$ cat config.mk
export PLATFORM = ihp-sg13g2
export DESIGN_NAME = sad_accum
export DESIGN_NICKNAME = d
export VERILOG_FILES = /design/src/rtl/sad_accum.sv
export SDC_FILE = /design/constraint.sdc
export NUM_CORES = 1
export LEC_CHECK = 0
export ABC_AREA = 0
export BUFFER_PORTS_ARGS = -buffer_cell sg13g2_buf_1
export CAP_MARGIN = 20
export CORE_MARGIN = 24
export CORE_UTILIZATION = 50
export DETAILED_ROUTE_END_ITERATION = 8
export PLACE_DENSITY = 0.81
export SYNTH_ARGS = -nofsm -noshare
export SYNTH_HDL_FRONTEND = slang
export SYNTH_SLANG_ARGS = --single-unit
export TNS_END_PERCENT = 5
$ cat constraint.sdc
create_clock -name clk -period 2.6 [get_ports clk]
set_input_delay 0.13 -clock clk [delete_from_list [all_inputs] [get_ports clk]]
set_output_delay 0.13 -clock clk [all_outputs]
set_load 0.05 [all_outputs]
$ cat src/rtl/sad_accum.sv
// sad_accum: sums each block of 2^N_LOG2 consecutive SAD results into a block
// SAD and presents it on a valid/ready output together with a wrapping block
// index. At most one block sum is buffered; input backpressure is applied only
// while that sum is pending and the consumer is not ready.
// Optional feature macro: SAD_ACCUM_MIN_EN (tracks the smallest block SAD and
// its index since reset/clr; when undefined, min_sum/min_idx are tied to 0).
module sad_accum #(
    parameter int W      = 8,
    parameter int N_LOG2 = 4,
    parameter int IDX_W  = 8,
    localparam int ACC_W = W + 2 + N_LOG2
) (
    input  logic             clk,
    input  logic             rst_n,
    input  logic             in_vld,
    input  logic [W+1:0]     in_data,
    output logic             in_rdy,
    input  logic             clr,
    output logic             out_vld,
    output logic [ACC_W-1:0] out_sum,
    output logic [IDX_W-1:0] out_idx,
    input  logic             out_rdy,
    output logic [ACC_W-1:0] min_sum,
    output logic [IDX_W-1:0] min_idx
);

    localparam logic [0:0] ACC  = 1'b0;
    localparam logic [0:0] FULL = 1'b1;

    logic [0:0]        state;
    logic [ACC_W-1:0]  acc;
    logic [N_LOG2-1:0] cnt;
    logic [IDX_W-1:0]  blk;

    logic              in_hs;
    logic              out_hs;
    logic              last;
    logic              done;
    logic              occupied_next;
    logic [ACC_W-1:0]  sum_next;

    // The accept decision never looks at in_vld, so the upstream pipeline can
    // use in_rdy to decide whether to advance without a combinational loop.
    assign in_rdy        = ~clr & ((state == ACC) | out_rdy);
    assign in_hs         = in_vld & in_rdy;
    assign out_hs        = out_vld & out_rdy;
    assign last          = (cnt == {N_LOG2{1'b1}});
    assign done          = in_hs & last;
    assign sum_next      = acc + ACC_W'(in_data);
    // The output register stays busy if a new block lands in it, or if the
    // sum already there is not taken this cycle.
    assign occupied_next = done | (out_vld & ~out_rdy);

    // Control: FULL whenever a block sum sits unconsumed in the output register.
    always_ff @(posedge clk or negedge rst_n) begin
        if (!rst_n) begin
            state <= ACC;
        end else if (clr) begin
            state <= ACC;
        end else begin
            state <= occupied_next ? FULL : ACC;
        end
    end

    // Running block accumulator, position within the block and block index.
    always_ff @(posedge clk or negedge rst_n) begin
        if (!rst_n) begin
            acc <= '0;
            cnt <= '0;
            blk <= '0;
        end else if (clr) begin
            acc <= '0;
            cnt <= '0;
            blk <= '0;
        end else if (in_hs) begin
            cnt <= cnt + N_LOG2'(1);
            if (last) begin
                acc <= '0;
                blk <= blk + IDX_W'(1);
            end else begin
                acc <= sum_next;
            end
        end
    end

    // Output register: a completing block overwrites whatever is presented, so
    // a same-cycle drain and refill leaves out_vld high with no bubble.
    always_ff @(posedge clk or negedge rst_n) begin
        if (!rst_n) begin
            out_vld <= 1'b0;
            out_sum <= '0;
            out_idx <= '0;
        end else if (clr) begin
            out_vld <= 1'b0;
        end else if (done) begin
            out_vld <= 1'b1;
            out_sum <= sum_next;
            out_idx <= blk;
        end else if (out_hs) begin
            out_vld <= 1'b0;
        end
    end

`ifdef SAD_ACCUM_MIN_EN
    logic [ACC_W-1:0] min_sum_q;
    logic [IDX_W-1:0] min_idx_q;

    // Minimum tracker: strict compare so a tie keeps the earlier block.
    always_ff @(posedge clk or negedge rst_n) begin
        if (!rst_n) begin
            min_sum_q <= '1;
            min_idx_q <= '0;
        end else if (clr) begin
            min_sum_q <= '1;
            min_idx_q <= '0;
        end else if (done && (sum_next < min_sum_q)) begin
            min_sum_q <= sum_next;
            min_idx_q <= blk;
        end
    end

    assign min_sum = min_sum_q;
    assign min_idx = min_idx_q;
`else
    assign min_sum = '0;
    assign min_idx = '0;
`endif

endmodule

# Yosys cells after proc, flatten, opt, wreduce, memory -nomap -nowiden
# Cells that the tools add are included.
# word_totals
ff_bits	50
in_bits	15
output_inout_bits	46
wordCells	39
# classes
n_addsub	3
n_eq_ne	1
muxes	13
n_bitwise	10
reduce_logical	5
# op_table
cell	count
$mux W14	3
$mux W8	3
$add A14 B10 Y14	1
$add A8 B1 Y8 const B	1
$mux W4	2
$and A1 B1 Y1	5
$mux W1	5
$add A4 B1 Y4 const B	1
$eq A4 B4 Y1 const B	1
$reduce_and A2 Y1	2
$reduce_bool A2 Y1	2
$not A1 Y1	3
$reduce_bool A3 Y1	1
$or A1 B1 Y1	2

# Logic depth before layout (Yosys ltp)
# Gate-level depths: netlist (run 1).
# depth
ltp_word	8
depth_mapped	9
mapped_depth_nobuf	8

# Least setup slack after synthesis (run 1)
# Ideal clock, no wire load.
# synth_path
path_type	input to register
start	in out_rdy
end	reg blk[7]
setup_time_ps	121
arrival_time_ps	1466
t_required_ps	2479
setup_slack_ps	1013
path_stages	9
n_path_buf	1
cell_sequence	inv_1 -> a21oi_1 -> nand2_1 -> or2_1 -> buf_1 -> nor2_1 -> nand4_1 -> xor2_1 -> nor2_1
# synth_via
elab_chain_cells	5
# synth_lines
element	line	source
start: declaration	22	input logic out_rdy,
$or A1 B1 Y1	44	assign in_rdy = ~clr & ((state == ACC) | out_rdy);
$and A1 B1 Y1	44	
named net in_rdy	17	output logic in_rdy,
$and A1 B1 Y1	45	assign in_hs = in_vld & in_rdy;
$reduce_bool A2 Y1 (no source line)	--	
$reduce_and A2 Y1 (no source line)	--	
end signal: assignment	79	blk <= blk + IDX_W'(1);
end: declaration	33	logic [IDX_W-1:0] blk;
# The timed path passes the listed nets, and every way through them passes these cells.
# A chain may end at the register's enable or synchronous reset.

# Final worst setup path (run 1)
# layout_path
start	reg acc[0]
end	reg acc[12]
# layout_via
elab_chain_cells	4
# layout_lines
element	line	source
start: declaration	31	logic [ACC_W-1:0] acc;
start signal: assignment	81	acc <= sum_next;
$add A14 B10 Y14	49	assign sum_next = acc + ACC_W'(in_data);
$mux W14	77	if (last) begin
$mux W14	75	end else if (in_hs) begin
$mux W14	71	end else if (clr) begin
# No other way between the ends. The select of a mux whose other input is x is not followed.

==> results_dict.tcl, run 1 <==
set metrics [dict create \
    setup_viol 0 \
    ioPinCount 61 \
    std_cell_rows 25 \
    seqPwrFrac 0.665 \
    layout-drive-gt1-share 0.03631 \
    cts.path.max_buffers 2 \
    min_period_ns 1.829 \
    switching_share 0.2201 \
    cts_tree "done" \
    dr.pass1.iters 4 \
    area_growth_pct 9.151 \
    syn-cell-area_mm2 0.004937 \
    wl_um 8727 \
    dr_wl_metal4_um 285 \
    start_kind "flop" \
    drv_cap 0 \
    criticalPathCategory "flop to flop" \
    status "complete, no violations" \
    comb_power_share 0.152 \
    portBuffers 38 \
    hold_class "input port to asynchronous set/reset pin" \
    hold_viol 0 \
    gp_congestion 0.4935 \
    cp-end-kind "flop" \
    grt_pass1_vias 2181 \
    wl_metal3_um 3995 \
    seq_area_frac_synth 0.4961 \
    syn-instance-count 299 \
    tightest_slew_ns 0.4203 \
    dp_cells 343 \
    drv_fanout 0 \
    drc 0 \
    arrival_ns 1.95 \
    floorplan.core_area_mm2 0.009390 \
    drtIter0Drc 177 \
    relSlewSlack 0.8324 \
    maxUsedRoutingLayer "Metal4" \
    wire_per_inst_um 24.38 \
    dieHeight_um 147.4 \
    grt_start_max_net_pins 9 \
    initial_core_util 0.5258 \
    numCtsBuffers 9 \
    finalNetCount 369 \
    vias 2090 \
    powerDensity_mw_per_mm2 312.4 \
    ys_warn_count 1 \
    ir_worst_vdd_uv 3104 \
    switchingPower_uw 370.5 \
    post_cts_resized 0 \
    taps 0 \
    final_antenna_net_count 0 \
    wl_metal2_um 4446 \
    power.share.clock 0.183 \
    antennaDiodeCount 0 \
    leakage_uw 0.2748 \
    final_common_cell "buf_1" \
    synth-seq-cells 50 \
    synth_ff_type "dfrbpq_1" \
    multi_input_area_mm2 0.002175 \
    grt_overflow 0 \
    fin_cells 358 \
    rsz0062_at_grt "false" \
    grt_pass1_wl_um 13820 \
    setup_tns_ns 0 \
    ctsHoldBuffers 0 \
    finClkSkew_ns 0.006738 \
    ys_types 30 \
    clock-root-buffer "buf_4" \
    ff_latch_area_mm2 0.002449 \
    crit_fanout 6 \
    grt_usage 0.05647 \
    clkTransAtPathRegs_ns 0.05 \
    fin_crit_sh 0.7035 \
    post-cts-setup-buffer-count 0 \
    avgSynthCellArea_um2 16.51 \
    die-width_um 147.4 \
    avgViaCountPerCell 5.838 \
    h-tree-depth 3 \
    antenna_found_initial 0 \
    fmax_ghz 0.5467 \
    clock_sinks 50 \
    report.final.slew_viol_count 0 \
    final_util 0.5739 \
    required_ns 2.72 \
    clk_latency_ns 0.23 \
    final_cell_mix "57 x buf_1, 50 x dfrbpq_1, 42 x nand2_1" \
    hpwlAfterDp_um 6896 \
    fill_cells 507 \
    p_int_uw 1313 \
    die_area_mm2 0.02172 \
]
[routing by layer]
| metal | vias up | global-route usage |
|---|---|---|
| Metal1 | 1120 | - |
| Metal2 | 939 | 0.1443 |
| Metal3 | 31 | 0.08799 |
| Metal4 | 0 | 0 |
| Metal5 | - | 0 |
[layout make-up]
cell class                 instances  area share
multi-input combinational        209      0.4037
sequential                        50      0.4545
timing repair buffer              57     0.07677
tie                               22     0.02963
clock buffer                       9     0.02424
clock inverter                     6    0.006061
inverter                           5    0.005051
[cell families (layout without fill, tap and decap cells)]
group / count (synthesis) / after routing / share of synthesized area
and+or+nand+nor: 105 / 105 / 0.1768
buffers and inverters: 39 / 77 / 0.06174
xor gates and xnor gates: 33 / 33 / 0.09702
other: 1 / 22 / 0.001470
muxes: 10 / 10 / 0.03712
DFF: 50 / 50 / 0.4961
AOI/OAI and AO/OA: 61 / 61 / 0.1297
[final timing paths]
kind	endpoint	cells past startpoint	slack, ns	start
worst max-delay path	acc[12]	8	0.77	acc[0]
worst min-delay path	out_sum[4]	1	0.13	rst_n
worst max register to register	acc[12]	8	0.77	acc[0]
worst min register to register	out_sum[3]	2	0.28	out_sum[3]
max in group asynchronous	blk[0]	4	1.76	rst_n
min in group clk	cnt[0]	3	0.14	in_vld
[power groups by stage]
stage | clock [uW] | sequential [uW] | combinational [uW]
floorplan | 0 | 1130 | 198
global placement | 0 | 1130 | 246
detailed placement | 0 | 1130 | 253
CTS | 311 | 1120 | 254
global route | 341 | 1120 | 284
finish | 308 | 1120 | 257
[registers in the layout (all words and copies together), names as in the netlist]
register	cells
acc	14
state	1
cnt	4
out_vld	1
out_sum	14
blk	8
out_idx	8
[worst max-delay path: stages (launching register included)]
cell and delay [ns]:
dfrbpq_1 0.25, a21o_2 0.14, and3_1 0.12, a221oi_1 0.06, or2_1 0.20, a221oi_1 0.39
nand3_1 0.27, a21o_1 0.17, a21o_1 0.11
[metrics by stage]
step	instance area (um^2)	hold WS, ns	total power (uW)	worst slack [ns]
6_report	5389	0.1271	1684	0.7708
5_1_grt	5389	0.1135	1748	0.6450
4_1_cts	5389	0.1222	1683	0.7799
3_5_place_dp	5225	0.2750	1386	0.8667
3_3_place_gp	5225	0.2705	1376	0.9193
2_1_floorplan	5089	0.1859	1332	1.013
[synthesized netlist by cell type, drive strengths merged, types with 6 or more instances]
cell type	count	area [um^2]
xor2	21	304.8
mux2	10	183.3
o21ai	34	308.4
buf	34	277.6
xnor2	12	174.2
nand4	6	65.32
nand2	42	304.8
a21o	17	217.7
nor2	21	152.4
dfrbpq	50	2449
nor3	11	99.79
No activity file was read; power rests on OpenSTA's default activity.
==> run 2: changes to the inputs <==
- clock period: 2.6 -> 1.7 ns (I/O delays scaled with it)
==> run 2 against run 1 <==
Against the previous run:
- register-to-register slack worse by 0.61 ns
- clock-buffer cell count unchanged
- global-route usage down 0.13 points
==> results_dict.tcl, run 2 (same netlist as run 1, synthesis figures left out) <==
set metrics [dict create \
    clock-root-buffer "buf_4" \
    antennaDiodeCount 0 \
    comb_power_share 0.162 \
    fmax_ghz 0.6489 \
    vias 2072 \
    grt_pass1_vias 2188 \
    grt_overflow 0 \
    std_cell_rows 25 \
    drv_cap 0 \
    die-width_um 147.4 \
    setup_viol 0 \
    taps 0 \
    hold_viol 0 \
    switchingPower_uw 556.7 \
    status "complete, no violations" \
    cts_tree "done" \
    hold_class "input port to flop" \
    timing.final.ws_setup_ns 0.1590 \
    r2r_cells 9 \
    reg_top3 "acc (14), out_sum (14)" \
    finish.instance_area_mm2 0.005472 \
    report.final.slew_viol_count 0 \
    drv_fanout 0 \
    hpwlAfterDp_um 6955 \
    clk_latency_ns 0.24 \
    clock_sinks 50 \
    required_ns 1.82 \
    cp-end-kind "flop" \
    wl_um 8572 \
    start_kind "flop" \
    setup_tns_ns 0 \
    final_antenna_net_count 0 \
    gp_congestion 0.4943 \
    avgViaCountPerCell 5.630 \
    relSlewSlack 0.8743 \
    dr.pass1.iters 4 \
    numCtsBuffers 9 \
    finalNetCount 379 \
    fin_cells 368 \
    floorplan.core_area_mm2 0.009390 \
    arrival_ns 1.66 \
    wire_per_inst_um 23.29 \
    layout-drive-gt1-share 0.05163 \
    fill_cells 493 \
    drtIter0Drc 73 \
    grt_pass1_wl_um 13370 \
    antenna_found_initial 0 \
    initial_core_util 0.5258 \
    die_area_mm2 0.02172 \
    portBuffers 38 \
    criticalPathCategory "flop to flop" \
    area_growth_pct 10.84 \
    grt_usage 0.05517 \
    min_path_cells 4 \
    p_int_uw 2022 \
    clkTransAtPathRegs_ns 0.05 \
    leakage_uw 0.2708 \
    grt_start_max_net_pins 9 \
    drc 0 \
    postPlaceCellArea_mm2 0.005289 \
    crit_fanout 6 \
    ctsHoldBuffers 0 \
    fin_crit_sh 0.9065 \
    cts.path.max_buffers 2 \
    final_cell_mix "63 x buf_1, 48 x dfrbpq_1, 42 x nand2_1" \
    switching_share 0.2158 \
    ioPinCount 61 \
    powerDensity_mw_per_mm2 471.4 \
    seqPwrFrac 0.659 \
    power.share.clock 0.179 \
    ir_worst_vdd_uv 4396 \
    rsz0062_at_grt "false" \
    tightest_slew_ns 0.3151 \
    dp_slack_ns 0.1354 \
    final_common_cell "buf_1" \
    dieHeight_um 147.4 \
    hold_slack_ns 0.09785 \
    dp_cells 351 \
    h-tree-depth 3 \
    finClkSkew_ns 0.007038 \
    min_period_ns 1.541 \
]
-- run 2: changes by cell type in the layout (fill, tap and decap cells not counted) --
cell,previous run,this run
buf_2,0,4
dfrbpq_1,50,48
buf_1,57,63
dfrbpq_2,0,2
-- run 2: stage by stage --
stage,power (uW),utilization
2_1_floorplan,2037,-
3_3_place_gp,2119,0.5633
3_5_place_dp,2130,0.5633
4_1_cts,2584,0.5807
5_1_grt,2687,0.5828
6_report,2579,0.5828
-- run 2: path summary, 6_finish.rpt --
| check | start | end | slack [ns] |
|---|---|---|---|
| worst min-delay path | out_rdy | out_vld | 0.1 |
| min in group asynchronous | rst_n | acc[6] | 0.24 |
| worst min register to register | out_sum[11] | out_sum[11] | 0.29 |
| max in group asynchronous | rst_n | out_sum[4] | 1.15 |
| worst max-delay path | acc[0] | acc[8] | 0.16 |
| worst max register to register | acc[0] | acc[8] | 0.16 |
-- run 2: power groups by stage --
stage	Clock [uW]	Sequential [uW]	Combinational [uW]
floorplan	0	1730	302
global placement	0	1720	400
detailed placement	0	1720	410
CTS	476	1700	411
global route	522	1700	462
finish	463	1700	417
-- run 2: metal layers --
metal | vias up | wire length [um] | GRT usage
Metal5 | - | 0 | 0
Metal2 | 908 | 4486 | 0.1384
Metal1 | 1140 | - | -
Metal4 | 0 | 106 | 0
Metal3 | 24 | 3979 | 0.08799
-- run 2: layout make-up --
type / instances / area [um^2] / share of cell area
tie: 22 / 159.7 / 0.02918
sequential: 50 / 2453 / 0.4483
clock buffer: 9 / 130.6 / 0.02387
clock inverter: 6 / 32.66 / 0.005968
multi-input combinational: 209 / 2175 / 0.3975
inverter: 5 / 27.22 / 0.004973
timing repair buffer: 67 / 493.5 / 0.09019
-- run 2: worst max-delay path, cell delays in order (launching register included) --
cell and delay (ns):
dfrbpq_1 0.23, a21o_2 0.16, and3_1 0.08, a221oi_1 0.15
or2_1 0.14, buf_1 0.12, a21o_1 0.13, xor2_1 0.17
a21o_1 0.15, a21o_1 0.10
-- run 2: timing repair --
| item | 4_1_cts | 5_1_grt |
|---|---|---|
| hold endpoints to repair | 0 | 0 |
| setup endpoints to repair | 0 | 9 |
| resized for setup | 0 | 2 |
| setup buffers | 0 | 2 |
==> run 3: changes to the inputs <==
==> constraint.sdc (replaced) <==
create_clock -name clk -period 1.7 [get_ports clk]
set_input_delay 0.34 -clock clk [delete_from_list [all_inputs] [get_ports clk]]
set_output_delay 0.34 -clock clk [all_outputs]
set_load 0.05 [all_outputs]
==> run 3 against run 2 <==
Against the previous run:
- wire length down 0.29%
- fmax down 0.49%
- first-iteration DRC count is 45% higher
==> results_dict.tcl, run 3 (same netlist as run 1, synthesis figures left out) <==
set metrics [dict create \
    status "complete, no violations" \
    die_area_mm2 0.02172 \
    path_common_cell "a221oi_1" \
    floorplan.core_area_mm2 0.009390 \
    clock_sinks 50 \
    cts.path.max_buffers 2 \
    wire_per_inst_um 22.85 \
    reg2reg_from "acc[7]" \
    reg_top3 "acc (14), out_sum (14)" \
    cp-end-kind "flop" \
    cts_tree "done" \
    clk_latency_ns 0.23 \
    antennaDiodeCount 0 \
    hold_viol 0 \
    finalNetCount 385 \
    drtIter0Drc 106 \
    portBuffers 38 \
    start_kind "flop" \
    min_path_cells 2 \
    powerDensity_mw_per_mm2 464.9 \
    min_period_ns 1.549 \
    area_growth_pct 12.46 \
    hold_class "flop to flop" \
    final_cell_mix "69 x buf_1, 50 x dfrbpq_1, 42 x nand2_1" \
    report.final.slew_viol_count 0 \
    taps 0 \
    final_antenna_net_count 0 \
    antenna_found_initial 0 \
    ioPinCount 61 \
    setup_tns_ns 0 \
    layout-drive-gt1-share 0.04813 \
    crit_fanout 5 \
    total_power_uw 2581 \
    dp_slack_ns -0.1086 \
    dp_cells 358 \
    gp_congestion 0.4991 \
    setup_viol 0 \
    fin_crit_sh 0.9109 \
    arrival_ns 1.67 \
    required_ns 1.83 \
    drv_cap 0 \
    drv_fanout 0 \
    timing.final.ws_setup_ns 0.1514 \
    critPathBufInv 2 \
    die-width_um 147.4 \
    tightest_slew_ns 0.2976 \
    grt_pass1_wl_um 13740 \
    wl_um 8547 \
    final_common_cell "buf_1" \
    hold-path-endpoint "out_sum[3]" \
    vias 2065 \
    relSlewSlack 0.8813 \
    critPathTopFamily "compound AO/OA/AOI/OAI gates" \
    clkTransAtPathRegs_ns 0.05 \
    slowest_stage "dfrbpq_1" \
    hpwlAfterDp_um 6977 \
    grt_overflow 0 \
    hp-start "out_sum[3]" \
    criticalPathCategory "flop to flop" \
    worstReg2RegEnd "acc[12]" \
    cpPeakStageDelay_ns 0.24 \
    dieHeight_um 147.4 \
    ctsHoldBuffers 0 \
    fill_cells 497 \
    r2r_cells 9 \
    std_cell_rows 25 \
    crit_chain "inv_1 -> a221oi_1 -> a221oi_1 -> or2_1 -> a221oi_1 -> buf_2 -> nand3_1 -> a21o_1 -> a21o_1" \
    fmax_ghz 0.6458 \
    rrSetupSlack_ns 0.15 \
    grt_start_max_net_pins 9 \
    fin_cells 374 \
    grt_usage 0.05623 \
    ir_worst_vdd_uv 4305 \
    numCtsBuffers 9 \
    finClkSkew_ns 0.007157 \
    h-tree-depth 3 \
    clock-root-buffer "buf_4" \
    dr.pass1.iters 4 \
    grt_pass1_vias 2160 \
    avgViaCountPerCell 5.521 \
    leakage_uw 0.2671 \
    drc 0 \
    initial_core_util 0.5258 \
]
-- run 3: per-layer routing --
| layer | share of wire | track usage | vias up | routed length, um |
|---|---|---|---|---|
| Metal5 | 0 | 0 | - | 0 |
| Metal4 | 0.0089 | 0 | 0 | 76 |
| Metal3 | 0.45 | 0.08750 | 18 | 3880 |
| Metal2 | 0.54 | 0.1439 | 899 | 4589 |
| Metal1 | - | - | 1148 | - |
-- run 3: worst max-delay path by stage --
stage,slack (ns),start,cells after the start,end
final,0.15,acc[7],9,acc[12]
after global routing,-0.007,acc[7],9,acc[12]
after floorplan,0.04,in_data[0],9,acc[12]
after detailed placement,-0.11,in_data[0],9,acc[12]
after global placement,-0.02,in_data[0],9,acc[12]
after CTS,0.04,acc[7],8,acc[12]
-- run 3: worst min-delay path: stages, from the launching register on --
cell and delay [ns]:
dfrbpq_1 0.18, nand2_1 0.03, o21ai_1 0.04
-- run 3: through the flow --
stage / area (um^2) / utilization / hold WS, ns
after floorplan: 5095 / - / 0.2725
final: 5552 / 0.5913 / 0.2819
after CTS: 5543 / 0.5903 / 0.2861
after global routing: 5552 / 0.5913 / 0.2972
after detailed placement: 5380 / 0.5729 / 0.2740
after global placement: 5380 / 0.5729 / 0.2696
-- run 3: area by class of cell --
| type | instances | area [um^2] | share of cell area |
|---|---|---|---|
| clock buffers | 9 | 130.6 | 0.02353 |
| clock inverters | 6 | 32.66 | 0.005882 |
| inverters | 5 | 27.22 | 0.004902 |
| multi-input cells | 209 | 2181 | 0.3928 |
| flip-flops and latches | 50 | 2449 | 0.4412 |
| tie cells | 22 | 159.7 | 0.02876 |
| repair buffers | 73 | 571.5 | 0.1029 |
-- run 3: power breakdown --
group,switching [uW],internal (uW)
sequential,49.6,1660
clock,253,206
combinational,252,161
-- run 3: what timing repair did --
action,in CTS,in global routing
gates resized for setup,0,0
setup buffers,0,1
setup endpoints to repair,0,6
